[config.mk]
export PLATFORM = ihp-sg13g2
export DESIGN_NAME = axis_hsmooth3
export DESIGN_NICKNAME = d
export VERILOG_FILES = /design/src/rtl/axis_hsmooth3.sv
export SDC_FILE = /design/constraint.sdc
export NUM_CORES = 1
export LEC_CHECK = 0
export BUFFER_PORTS_ARGS = -buffer_cell sg13g2_buf_4
export CAP_MARGIN = 10
export CORE_ASPECT_RATIO = 0.7
export CORE_UTILIZATION = 56
export DETAILED_ROUTE_END_ITERATION = 10
export PLACE_DENSITY = 0.78
export SLEW_MARGIN = 30
export SYNTH_ARGS = -nofsm -noshare
export SYNTH_HDL_FRONTEND = slang
export SYNTH_SLANG_ARGS = --single-unit
[constraint.sdc]
create_clock -name clk_i -period 2 [get_ports clk_i]
set_input_delay 0.4 -clock clk_i [delete_from_list [all_inputs] [get_ports clk_i]]
set_output_delay 0.4 -clock clk_i [all_outputs]
set_load 0.05 [all_outputs]
[src/rtl/axis_hsmooth3.sv]
// Horizontal [1 2 1]/4 smoothing stage for an AXI-Stream raster, one pixel per beat.
// Replicate padding at line edges; the frame-end marker is carried through to the output.
module axis_hsmooth3 #(
    parameter int IMG_WIDTH   = 640,
    parameter int INPUT_BITS  = 8,
    parameter int OUTPUT_BITS = 8
) (
    input  logic                   clk_i,
    input  logic                   rstn_i,
    input  logic [INPUT_BITS-1:0]  axis_m_data_i,
    input  logic                   axis_m_valid_i,
    output logic                   axis_m_ready_o,
    input  logic                   axis_m_last_i,
    output logic [OUTPUT_BITS-1:0] axis_s_data_o,
    output logic                   axis_s_valid_o,
    input  logic                   axis_s_ready_i,
    output logic                   axis_s_last_o
);

    localparam int CW = $clog2(IMG_WIDTH + 1);
    localparam int SW = INPUT_BITS + 2;

    generate
        if (IMG_WIDTH < 2) begin : g_bad_width
            $error("axis_hsmooth3: IMG_WIDTH must be at least 2");
        end
        if (OUTPUT_BITS < INPUT_BITS) begin : g_bad_out_bits
            $error("axis_hsmooth3: OUTPUT_BITS must be at least INPUT_BITS");
        end
    endgenerate

    typedef enum logic [1:0] {
        FILL  = 2'd0,
        RUN   = 2'd1,
        FLUSH = 2'd2
    } state_t;

    state_t                state_q, state_d;
    logic [CW-1:0]         col_q, col_d;
    logic [INPUT_BITS-1:0] prev_q, prev_d;
    logic [INPUT_BITS-1:0] cur_q, cur_d;
    logic                  pend_last_q, pend_last_d;

    logic                  slot_free;
    logic                  accept;
    logic                  out_load;
    logic [INPUT_BITS-1:0] out_pix;
    logic                  out_last;
    logic [SW-1:0]         sum_run;
    logic [SW-1:0]         sum_flush;

    assign slot_free      = !axis_s_valid_o || axis_s_ready_i;
    assign axis_m_ready_o = rstn_i && ((state_q == FILL) || (state_q == RUN && slot_free));
    assign accept         = axis_m_valid_i && axis_m_ready_o;

    // Worst case is 4*max+2, which fits SW bits; +2 rounds half up before the >>2.
    assign sum_run   = SW'(prev_q) + (SW'(cur_q) << 1) + SW'(axis_m_data_i) + SW'(2);
    assign sum_flush = SW'(prev_q) + (SW'(cur_q) << 1) + SW'(cur_q) + SW'(2);

    always_comb begin
        // NOTE: every signal gets a default first so no path leaves it unassigned (no latch).
        state_d     = state_q;
        col_d       = col_q;
        prev_d      = prev_q;
        cur_d       = cur_q;
        pend_last_d = pend_last_q;
        out_load    = 1'b0;
        out_pix     = '0;
        out_last    = 1'b0;

        case (state_q)
            FILL: begin
                if (accept) begin
                    prev_d      = axis_m_data_i;
                    cur_d       = axis_m_data_i;
                    col_d       = CW'(1);
                    pend_last_d = axis_m_last_i;
                    state_d     = axis_m_last_i ? FLUSH : RUN;
                end
            end
            RUN: begin
                if (accept) begin
                    out_load = 1'b1;
                    out_pix  = sum_run[SW-1:2];
                    prev_d   = cur_q;
                    cur_d    = axis_m_data_i;
                    col_d    = col_q + CW'(1);
                    if (col_q == CW'(IMG_WIDTH - 1) || axis_m_last_i) begin
                        pend_last_d = axis_m_last_i;
                        state_d     = FLUSH;
                    end
                end
            end
            FLUSH: begin
                // Line-end pixel: the missing right neighbour is replaced by the pixel itself.
                if (slot_free) begin
                    out_load    = 1'b1;
                    out_pix     = sum_flush[SW-1:2];
                    out_last    = pend_last_q;
                    col_d       = '0;
                    pend_last_d = 1'b0;
                    state_d     = FILL;
                end
            end
            default: state_d = FILL;
        endcase
    end

    // NOTE: sequential state uses non-blocking assignments so every register samples pre-edge values.
    always_ff @(posedge clk_i or negedge rstn_i) begin
        if (!rstn_i) begin
            state_q     <= FILL;
            col_q       <= '0;
            prev_q      <= '0;
            cur_q       <= '0;
            pend_last_q <= 1'b0;
        end else begin
            state_q     <= state_d;
            col_q       <= col_d;
            prev_q      <= prev_d;
            cur_q       <= cur_d;
            pend_last_q <= pend_last_d;
        end
    end

    // Output register only changes when empty or being accepted.
    always_ff @(posedge clk_i or negedge rstn_i) begin
        if (!rstn_i) begin
            axis_s_valid_o <= 1'b0;
            axis_s_last_o  <= 1'b0;
            axis_s_data_o  <= '0;
        end else if (out_load) begin
            axis_s_valid_o <= 1'b1;
            axis_s_last_o  <= out_last;
            axis_s_data_o  <= OUTPUT_BITS'(out_pix);
        end else if (axis_s_ready_i) begin
            axis_s_valid_o <= 1'b0;
            axis_s_last_o  <= 1'b0;
        end
    end

endmodule

Word level (Yosys, flattened, before mapping)
Index checks and enable logic that the tools add are counted.
Widths: inputs -> output; s select.
{"block": "word_totals", "register_bits": 39, "in_bits": 13, "wordCells": 67}
{"block": "op_classes", "n_addsub": 6, "n_eq_ne": 7, "n_mux": 29, "n_reduce_logical": 17}
{"operator": "$mux 8", "count": 4}
{"operator": "$pmux 8 s2", "count": 2}
{"operator": "$mux 10", "count": 3}
{"operator": "$pmux 10 s3", "count": 1}
{"operator": "$add 10x2->10 const B", "count": 2}
{"operator": "$add 10x8->10", "count": 2}
{"operator": "$mux 1", "count": 11}
{"operator": "$add 10x1->10 const B", "count": 1}
{"operator": "$add 8x9->10", "count": 1}
{"operator": "$eq 10x10->1 const B", "count": 1}
{"operator": "$mux 2", "count": 5}
{"operator": "$reduce_and 4->1", "count": 2}
{"operator": "$ne 2x2->1 const B", "count": 3}
{"operator": "$pmux 2 s3", "count": 1}
{"operator": "$reduce_and 5->1", "count": 1}
{"operator": "$reduce_bool 2->1", "count": 2}
{"operator": "$logic_and 1x1->1", "count": 3}
{"operator": "$logic_or 1x1->1", "count": 3}
{"operator": "$pmux 1 s3", "count": 1}
{"operator": "$reduce_and 3->1", "count": 1}
{"operator": "$reduce_bool 3->1", "count": 1}
{"operator": "$eq 2x1->1 const B", "count": 1}
{"operator": "$eq 2x2->1 const B", "count": 1}
{"operator": "$logic_not 2->1", "count": 1}
{"operator": "other kinds (5)", "count": 5}

Logic depth before layout (Yosys ltp)
Gate-level depths: netlist of the first run.
{"block": "logic_depth", "ltp_word": 9, "ltp_mapped": 14}

Least setup slack after synthesis of the first run
OpenSTA, ideal clock, no wires.
{"block": "synth_timing", "kind": "input -> register", "start": "input port rstn_i", "end": "register axis_s_data_o[7]", "setup_ns": 0.131, "arrival_ns": 1.823, "t_required_ns": 1.869, "setup_slack_ns": 0.046, "cell_stages": 12, "n_path_buf": 3, "cell_sequence": "nand2b_1 -> a21oi_1 -> and2_1 -> buf_1 -> and2_1 -> buf_1 -> nor2_1 -> buf_1 -> inv_1 -> nand2_1 -> nor4_1 -> a22oi_1"}
{"block": "synth_between", "elab_chain_len": 4, "elab_cells_between_ends": 6, "classes_between": "4 x mux; 2 x reduce/logical"}
{"item": "start: declaration", "line_no": "9", "source": "input logic rstn_i,"}
{"item": "$logic_and 1x1->1 *", "line_no": "53", "source": "assign axis_m_ready_o = rstn_i && ((state_q == FILL) || (state_q == RUN && slot_free));"}
{"item": "named net axis_m_ready_o", "line_no": "12", "source": "output logic axis_m_ready_o,"}
{"item": "$logic_and 1x1->1 *", "line_no": "54", "source": "assign accept = axis_m_valid_i && axis_m_ready_o;"}
{"item": "$mux 8 or $mux 1 (tied branches)", "line_no": "82", "source": "if (accept) begin"}
{"item": "$pmux 8 s2 or $pmux 1 s2 (tied branches)", "line_no": "71", "source": "case (state_q)"}
{"item": "end signal: assignment", "line_no": "135", "source": "axis_s_data_o <= OUTPUT_BITS'(out_pix);"}
{"item": "end: declaration", "line_no": "14", "source": "output logic [OUTPUT_BITS-1:0] axis_s_data_o,"}
Mark *: on every way through the listed nets, which the timed path passes. The rest lies on a longest branch.
A chain may end at the register's enable or synchronous reset.

Final worst setup path of the first run
{"block": "layout_timing", "start": "register prev_q[2]", "end": "register axis_s_data_o[6]"}
{"block": "layout_between", "elab_chain_len": 5, "elab_cells_between_ends": 8, "classes_between": "5 x add/sub; 3 x mux"}
{"item": "start: declaration", "line_no": "40", "source": "logic [INPUT_BITS-1:0] prev_q, prev_d;"}
{"item": "start signal: assignment", "line_no": "120", "source": "prev_q <= prev_d;"}
{"item": "$add 8x9->10 *", "line_no": "57, 58"}
{"item": "$add 10x8->10, on equally long branches", "line_no": "58, 57"}
{"item": "$add 10x2->10, on equally long branches", "line_no": "58, 57"}
{"item": "$mux 8, on equally long branches", "line_no": "96, 82"}
{"item": "$pmux 8 s2 *", "line_no": "71"}
Mark *: on every way between the ends. The rest lies on a longest branch, timed or not.

==> results of run 1 <==
-- critical path, stage by stage (launching register included) --
cell,delay [ps]
dfrbpq_2,200
a22oi_1,120
or3_1,210
nand3_1,60
buf_4,110
buf_1,70
and3_1,140
nor2_1,60
a221oi_1,250
or3_1,160
nand4_1,210
o21ai_1,170
or4_1,110
nand4_1,90
-- worst max-delay path by stage --
stage	from	end	slack, ps	depth (start not counted)
after detailed placement	prev_q[2]	axis_s_data_o[6]	-30	11
after CTS	prev_q[2]	axis_s_data_o[3]	3	13
after global placement	prev_q[2]	axis_s_data_o[7]	10	11
after global routing	cur_q[1]	axis_s_data_o[7]	-240	13
after floorplan	rstn_i	axis_s_data_o[7]	50	12
final	prev_q[2]	axis_s_data_o[6]	-110	13
-- synthesized netlist by cell type (all sizes together) --
cell type	count
nand4	7
a22oi	12
buf	42
o21ai	57
or4	2
a21oi	33
a221oi	11
nor4	5
nand2b	15
nor3	12
xor2	12
nand2	51
inv	13
and4	1
or3	5
a21o	7
and2	18
and3	7
nor2	40
xnor2	33
dfrbpq	39
mux2	5
or2	7
nand3b	4
nor2b	6
nand3	24
-- what timing repair did --
item | CTS | global route
pin swaps | 3 | 30
hold buffers | 0 | 0
resized for setup | 1 | 19
setup endpoints to repair | 3 | 5
setup buffers | 3 | 25
-- area by class of cell --
cell class	count	share of cell area
Clock buffer	9	0.01893
Clock inverter	1	0.0007886
Inverter	13	0.01025
Multi-Input combinational cell	374	0.5494
Sequential cell	39	0.2779
Timing Repair Buffer	106	0.1427
-- power by group --
group	internal (mW)	total (mW)	switching [mW]
Combinational	1.23	2.90	1.67
Clock	0.166	0.344	0.177
Sequential	1.36	1.51	0.155
-- cell families after synthesis --
kind of cell              synth area share
xor gates and xnor gates            0.1072
muxes                              0.01488
buffers and inverters              0.07411
DFF                                 0.3134
AOI/OAI and AO/OA                   0.1970
and+or+nand+nor                     0.2935
-- registers in the layout, indices dropped and copies added, names as in the netlist --
register / count
axis_s_last_o: 1
prev_q: 8
cur_q: 8
axis_s_data_o: 8
axis_s_valid_o: 1
col_q: 10
pend_last_q: 1
state_q: 2
-- layer usage --
metal,vias up,track usage
Metal1,1786,-
Metal3,173,0.1497
Metal2,1670,0.2115
Metal4,2,0.001981
Metal5,-,0
==> impl_results.md, run 1 <==
* Leak Pwr at 246.9 nW
* Die span in y at 122.3 um
* Clock Tree Root: buf_4
* Syn_nets at 481
* FF+latch count, synth at 39
* Pre-CTS setup slack at -29.97 ps
* Dominant cell type by area after synthesis: dfrbpq_1
* Count of cell types in the netlist at 31
* Final-report setup violation count at 3
* Worst R2R End: axis_s_data_o[6]
* Crit end category: register
* Fmax at 474.5 MHz
* Crit-path max FO at 5
* IO Count at 24
* ANT nets after route at 0
* Pins over their slew limit at 0
* Max_cap viols at 0
* Grt total ovfl at 0
* Syn. warnings at 1
* Setup CP Type: reg -> reg
* Hold path depth at 2
* Starting Density at 0.5897
* Vias in the first global route at 3381
* Setup ws final at -107.4 ps
* Clock sink count at 39
* Highest routed layer: Metal5
* WL final at 13310 um
* Area of the multi-input gates at 3792 um2
* Final Hold Vio Count at 0
* Die ar. at 19530 um2
* Most frequent cells in the layout: buf_1 (73), o21ai_1 (57), nand2_1 (51)
* Post-layout min period at 2107 ps
* Data required time of the worst path at 2100 ps
* Gpl congestion at 0.5133
* RSZ-0062 raised after global routing: yes
* Final Cycle Share at 1.054
* Fillers at 551
* H-tree depth at 3
* Worst Reg-to-Reg Cells at 13
* Sequential area share after synthesis at 0.3134
* Via density per instance at 6.699
* Endpoint, Worst Hold: col_q[5]
* R2R setup slack at -110 ps
* Most common cell after layout, fill and taps aside: buf_1
* Max-fanout violation count at 0
* Area contributors post-synth: dfrbpq_1 (31%), o21ai_1 (8.5%), xnor2_1 (7.9%)
* Cell Area, Synth at 6096 um2
* Pre-Repair DR Iteration Count at 5
* DR vias at 3631
* Worst IR drop on VDD at 13.35 mV
* Setup Skew at 4.778 ps
* Hold WC Path Type: reg -> reg
* Status: finished with violations
* Clock Latency Late Sink at 230 ps
* Max_slew headroom at 0.8729
* GRT Util Overall at 0.08847
* CTS tree: built
* Antenna Cells at 0
* WL Metal4 at 835 um
* Mapped Avg Cell Area at 13.03 um2
* Total power at 4.755 mW
* Sequential Area at 1918 um2
* Power per cell area at 689.0 nW/um2
* Failing checks: setup timing
* DRC Markers at 0
* Initial antenna violation count at 0
* Reg2reg start: prev_q[2]
* Area delta synth->final at 13.21%
* Synth top area share at 0.3134
* Final non-filler cell total at 542
* Largest net degree at the start of global routing at 9
* Worst-path clk slew at 40 ps
* Rows at 22
* Mapped Cells at 468
* Utilization after layout at 0.6676
* Crit path launch type: register
* IO buf count at 23
* Placed Area at 6450 um2
* First-pass GRT wire length at 19900 um
* WP data arrival at 2200 ps
* Clk buf depth at 2
* Share of cells above drive strength 1 at 0.1070
* Final-stage net count at 556
* CTS Buf Count at 9
* Post-Place Cells at 504
* Drt initial violations at 253
* Worst-Margin Slew at 318.7 ps
* Metal3 wire len at 6164 um
* Total negative slack at -213.3 ps
* Hold_ws at 290.7 ps
* Die width at 159.7 um
* Core Footprint at 10340 um2
* DR WL/cell at 24.55 um
* Tap cells at 0
* Post-DP HPWL at 9913 um
* Min-delay src: col_q[5]
* Final instance area at 6902 um2
* Metal2 Routed Length at 6302 um
No activity file was read; power rests on OpenSTA's default activity.
==> run 2, diff against run 1 <==
BUFFER_PORTS_ARGS = unset   (was -buffer_cell sg13g2_buf_4)
CORE_UTILIZATION = 58   (was 56)
DONT_BUFFER_PORTS = 1   (was unset)
==> run 2 against run 1 <==
The flow still finishes with violations (setup timing). Total power is 1.5% lower. Clock-buffer cell count did not move. Clock power increased by 4%. Final cell count is 5.0% lower. Flip-flop and latch count unchanged. Core utilization decreased by 1.7 points. Sequential share of layout area up 1.3 points. Routed wire length down 3.4%. Sequential power up 7%. Combinational power fell by 7%. Via count shrank 2.5%. Register-to-register slack barely moved. Largest power group unchanged. Highest routed layer unchanged.
==> impl_results.md, run 2 (synthesis gave the netlist of run 1 again) <==
* Total power at 4.682 mW (-1.5%)
* Sequential Area at 1920 um2 (about the same)
* Worst-path clk slew at 50 ps (about the same)
* Worst-Margin Slew at 312.3 ps (-6.431 ps)
* Largest register FFs at 10 (unchanged)
* WL final at 12860 um (-3.4%)
* WP data arrival at 2210 ps (about the same)
* Crit-path max FO at 5 (unchanged)
* CP Capture Point: axis_s_data_o[7]
* Antenna Cells at 0 (unchanged)
* Via density per instance at 6.874 (+2.6%)
* NetSw at 1.982 mW (-0.82%)
* Post-layout min period at 2101 ps (-6.877 ps)
* Power per cell area at 709.9 nW/um2 (+3.0%)
* Die ar. at 19030 um2 (-2.6%)
* Reg2reg start: cur_q[2]
* Share of cells above drive strength 1 at 0.08932 (-0.01769)
* Final-stage net count at 529 (-4.9%)
* Status: finished with violations
* Most common cell after layout, fill and taps aside: buf_1
* DR WL/cell at 24.96 um (+1.7%)
* R2R setup slack at -100 ps (about the same)
* Crit end category: register
* Fmax at 476.1 MHz (+0.33%)
* Crit path launch type: register
* Area delta synth->final at 8.184%
* Setup CP Type: reg -> reg
* Core Footprint at 10140 um2 (-1.9%)
* Clock Tree Root: buf_4
* IO buf count at 0 (-100%)
* Cell Int Power at 2.700 mW (-2.1%)
* Pre-Repair DR Iteration Count at 4 (-1)
* Fillers at 549 (-0.36%)
* DRC Markers at 0 (unchanged)
* Final Cycle Share at 1.050 (-0.003439)
* Max_slew headroom at 0.8755 (+0.002565)
* Vias in the first global route at 3234 (-4.3%)
* Max_cap viols at 0 (unchanged)
* RSZ-0062 raised after global routing: yes
* Worst IR drop on VDD at 10.18 mV (-24%)
* Most frequent cells in the layout: buf_1 (61), o21ai_1 (57), nand2_1 (48)
* Starting Density at 0.6013 (+0.01161)
* Final-report setup violation count at 3 (unchanged)
* Gate power share at 0.577 (-0.032)
* Drt initial violations at 280 (+11%)
* Worst R2R End: axis_s_data_o[7]
* Data required time of the worst path at 2110 ps (about the same)
* Post-Place Cells at 472 (-6.3%)
* Crit path from: cur_q[2]
* GRT Util Overall at 0.09312 (+0.004646)
* Failing checks: setup timing
* Gpl congestion at 0.4878 (-5.0%)
* Largest net degree at the start of global routing at 41 (+32)
* Sequential share of power at 0.346 (+0.027)
* Setup ws final at -100.6 ps (+6.877 ps)
* Setup Skew at 9.353 ps (+4.576 ps)
* DR vias at 3540 (-2.5%)
* Grt total ovfl at 0 (unchanged)
* Clk buf depth at 2 (unchanged)
* Max-fanout violation count at 0 (unchanged)
* Initial antenna violation count at 0 (unchanged)
* # hold bufs at CTS at 0 (unchanged)
* Biggest register: col_q
* CTS tree: built
* Switching Fraction at 0.4233 (+0.003102)
* ANT nets after route at 0 (unchanged)
* Hold WC Path Type: in -> reg
* Clock Power Share at 0.077 (+0.005)
* CTS Buf Count at 9 (unchanged)
* Area of the multi-input gates at 3798 um2 (+0.14%)
* H-tree depth at 3 (unchanged)
* Tap cells at 0 (unchanged)
* Die span in y at 120.8 um (-1.2%)
* IO Count at 24 (unchanged)
* Final Hold Vio Count at 0 (unchanged)
* Post-DP HPWL at 9229 um (-6.9%)
* Clock Latency Late Sink at 240 ps (about the same)
* Leak Pwr at 251.1 nW (+1.7%)
* Rows at 22 (unchanged)
* First-pass GRT wire length at 20350 um (+2.3%)
* Die width at 157.5 um (-1.4%)
* Clock sink count at 39 (unchanged)
* Pins over their slew limit at 0 (unchanged)
* Worst Reg-to-Reg Cells at 15 (+2)
* Final non-filler cell total at 515 (-5.0%)
==> run 2: critical path, stage by stage, from the launching register on <==
cell	delay, ps
dfrbpq_2	210
xnor2_1	110
or3_1	180
nand3_1	60
buf_4	100
buf_2	80
and3_1	140
nor3_2	60
a221oi_1	220
or3_1	160
nand4_1	220
buf_1	140
buf_1	80
nand2b_1	100
nand4_1	70
a22oi_1	50
==> run 2: layer usage <==
metal	share of wire	routed length [um]	GRT usage
Metal2	0.49	6318	0.2378
Metal3	0.45	5736	0.1455
Metal4	0.062	798	0
Metal5	0.00023	3	0
==> run 2: worst min path at each step <==
stage	slack, ps	startpoint	to	cells after the start
2_1_floorplan	260	pend_last_q	axis_s_last_o	2
3_3_place_gp	280	col_q[5]	col_q[5]	2
6_report	250	axis_m_data_i[5]	cur_q[5]	2
3_5_place_dp	290	col_q[5]	col_q[5]	2
4_1_cts	250	axis_m_data_i[5]	cur_q[5]	2
5_1_grt	220	axis_m_data_i[5]	cur_q[5]	2
==> run 2: per-stage QoR <==
| step | TNS (ps) | setup slack (ps) | instance area [um2] | hold WS [ps] | utilization |
|---|---|---|---|---|---|
| after floorplan | 0 | 46.33 | 6096 | 263.4 | - |
| after global placement | 0 | 47.49 | 6056 | 279.5 | 0.5974 |
| after detailed placement | -84.60 | -47.18 | 6056 | 288.9 | 0.5974 |
| after CTS | 0 | 2.741 | 6249 | 245.1 | 0.6163 |
| after global routing | -730.4 | -238.1 | 6595 | 224.5 | 0.6505 |
| final | -236.3 | -100.6 | 6595 | 251.3 | 0.6505 |
==> run 2: repair_timing <==
item / 4_1_cts / 5_1_grt
resized for setup: 3 / 28
setup buffers: 7 / 27
pin swaps: 9 / 33
setup endpoints to repair: 4 / 5
==> run 2: final cells by class <==
cell class                      count  area share
Clock buffer                        9     0.01981
Clock inverter                      1   0.0008253
Inverter                           13     0.01073
Multi-Input combinational cell    374      0.5758
Sequential cell                    39      0.2911
Timing Repair Buffer               79      0.1018
==> run 2: power groups by stage <==
| stage | clock [mW] | sequential [mW] | combinational [mW] |
|---|---|---|---|
| global route | 0.396 | 1.65 | 2.99 |
| finish | 0.358 | 1.62 | 2.70 |
| floorplan | 0 | 1.57 | 1.90 |
| global placement | 0 | 1.62 | 2.21 |
| CTS | 0.363 | 1.62 | 2.34 |
| detailed placement | 0 | 1.63 | 2.29 |
==> run 3, diff against run 2 <==
==> constraint.sdc (replaced) <==
create_clock -name clk_i -period 2 [get_ports clk_i]
set_input_delay 0 -clock clk_i [delete_from_list [all_inputs] [get_ports clk_i]]
set_output_delay 0 -clock clk_i [all_outputs]
set_load 0.05 [all_outputs]
==> run 3 against run 2 <==
Hold slack got worse by 220 ps. Routed wire length fell by 1.1%. Critical path type unchanged. Final cell count rose by 2.3%. The run still ends with setup timing unresolved. Clock skew barely moved. Via count fell by 1.2%. Largest cell class unchanged.
==> impl_results.md, run 3 (synthesis gave the netlist of run 1 again) <==
* Area delta synth->final at 9.583%
* Most frequent cells in the layout: buf_1 (71), o21ai_1 (57), nand2_1 (51)
* Final non-filler cell total at 527 (+2.3%)
* Highest routed layer: Metal5
* Post-layout min period at 2120 ps (+19.44 ps)
* Crit-path max FO at 4 (-1)
* Final-report setup violation count at 2 (-1)
* Setup ws final at -120.0 ps (-19.44 ps)
* WL final at 12710 um (-1.1%)
* Core Footprint at 10140 um2 (unchanged)
* Clock Latency Late Sink at 240 ps (about the same)
* DR vias at 3499 (-1.2%)
* First-pass GRT wire length at 20220 um (-0.67%)
* Max_slew headroom at 0.8829 (+0.007476)
* DRC Markers at 0 (unchanged)
* Die span in y at 120.8 um (unchanged)
* Status: finished with violations
* CTS Buf Count at 9 (unchanged)
* Die width at 157.5 um (unchanged)
* Setup Skew at 9.103 ps (-0.2498 ps)
* GRT Util Overall at 0.09174 (-0.001380)
* Share of cells above drive strength 1 at 0.05693 (-0.03239)
* Max_cap viols at 0 (unchanged)
* H-tree depth at 3 (unchanged)
* CP max stage cell: nand4_1
* WP data arrival at 2230 ps (+20 ps)
* ANT nets after route at 0 (unchanged)
* Final Hold Vio Count at 0 (unchanged)
* Max-fanout violation count at 0 (unchanged)
* Largest net degree at the start of global routing at 40 (-2.4%)
* Final-stage net count at 541 (+2.3%)
* Clock sink count at 39 (unchanged)
* Initial antenna violation count at 0 (unchanged)
* IO Count at 24 (unchanged)
* Final Cycle Share at 1.060 (+0.009719)
* Pins over their slew limit at 0 (unchanged)
* Slowest Stage Delay on Critical Path at 240 ps (+20 ps)
* Post-DP HPWL at 8921 um (-3.3%)
* Starting Density at 0.6013 (unchanged)
* Top delay family on crit path: simple AND/OR/NAND/NOR gates
* Leak Pwr at 242.6 nW (-3.4%)
* Worst IR drop on VDD at 20.87 mV (+100%)
* Via density per instance at 6.639 (-3.4%)
* Worst-path clk slew at 40 ps (about the same)
* Post-Place Cells at 473 (+0.21%)
* Vias in the first global route at 3376 (+4.4%)
* Crit path launch type: register
* Hold WC Path Type: in -> reg
* Die ar. at 19030 um2 (unchanged)
* Power per cell area at 677.7 nW/um2 (-4.5%)
* Total power at 4.527 mW (-3.3%)
* CTS tree: built
* Cell Chain, Critical Path: a22oi_1 -> or3_1 -> buf_2 -> and3_2 -> o21ai_1 -> nand3b_1 -> a22oi_1 -> or3_1 -> nand4_1 -> o21ai_1 -> or4_1 -> nand4_1
* Crit end category: register
* Rows at 22 (unchanged)
* Setup CP Type: reg -> reg
* Failing checks: setup timing
* Clk buf depth at 2 (unchanged)
* Grt total ovfl at 0 (unchanged)
* Largest register FFs at 10 (unchanged)
* Fmax at 471.7 MHz (-0.92%)
* DR WL/cell at 24.12 um (-3.4%)
* RSZ-0062 raised after global routing: yes
* Biggest register: col_q
* Tap cells at 0 (unchanged)
* Metal3 wire len at 5819 um (+1.4%)
* Drt initial violations at 332 (+19%)
* WL Metal4 at 665 um (-17%)
* Gpl congestion at 0.4802 (-1.6%)
* Clock Tree Root: buf_4
* Fillers at 564 (+2.7%)
* Worst-Margin Slew at 293.5 ps (-18.75 ps)
* Data required time of the worst path at 2110 ps (about the same)
* Metal2 Routed Length at 6206 um (-1.8%)
* Antenna Cells at 0 (unchanged)
* IO buf count at 0 (unchanged)
* Pre-Repair DR Iteration Count at 4 (unchanged)
* Worst path bufs/invs at 1 (-3)
* Most common cell after layout, fill and taps aside: buf_1
-- run 3: routing by layer --
| metal | up-vias | track usage |
|---|---|---|
| Metal1 | 1760 | - |
| Metal2 | 1608 | 0.2284 |
| Metal3 | 129 | 0.1468 |
| Metal4 | 2 | 0.001459 |
| Metal5 | - | 0 |
-- run 3: what timing repair did --
item / CTS / global route
setup endpoints to repair: 3 / 5
hold buffers: 11 / 0
setup buffers: 13 / 15
pin swaps: 14 / 20
resized for setup: 2 / 12
endpoints found under the hold margin: 61 / 0
-- run 3: worst paths after layout --
| check | from | endpoint | slack (ps) | depth (start not counted) |
|---|---|---|---|---|
| setup / recovery | prev_q[2] | axis_s_data_o[6] | -120 | 12 |
| max in group asynchronous | rstn_i | pend_last_q | 950 | 4 |
| hold reg to reg | col_q[5] | col_q[5] | 290 | 2 |
| hold / removal | axis_m_data_i[2] | axis_s_data_o[1] | 30 | 4 |
| setup reg to reg | prev_q[2] | axis_s_data_o[6] | -120 | 12 |
| min in group asynchronous | rstn_i | axis_s_data_o[6] | 430 | 2 |
-- run 3: report_power, final --
| group | internal [mW] | switching [mW] |
|---|---|---|
| Sequential | 1.36 | 0.271 |
| Combinational | 1.09 | 1.45 |
| Clock | 0.167 | 0.194 |
| Total | 2.62 | 1.91 |
-- run 3: layout make-up --
class                      instances  area, um2  area share
inverter                          13      70.76     0.01059
clock buffer                       9      130.6     0.01955
timing repair buffer              91      782.0      0.1171
sequential                        39       1914      0.2865
clock inverter                     1      5.443   0.0008148
multi-input combinational        374       3778      0.5655
-- run 3: metrics by stage --
step	TNS, ps	area, um2	setup slack [ps]	util	hold slack (ps)
global route	-763.9	6681	-255.7	0.6589	48.56
global placement	0	6060	22.72	0.5977	100.9
floorplan	0	6096	80.47	-	95.57
detailed placement	-67.62	6060	-53.76	0.5977	101.8
CTS	0	6485	0.3744	0.6396	31.83
finish	-184.6	6681	-120.0	0.6589	31.12
-- run 3: worst min-delay path: cells and delay by family --
| kind | cells | cell delay (ps) |
|---|---|---|
| xor gates and xnor gates | 2 | 150 |
| AOI/OAI and AO/OA | 1 | 50 |
| and+or+nand+nor | 1 | 30 |
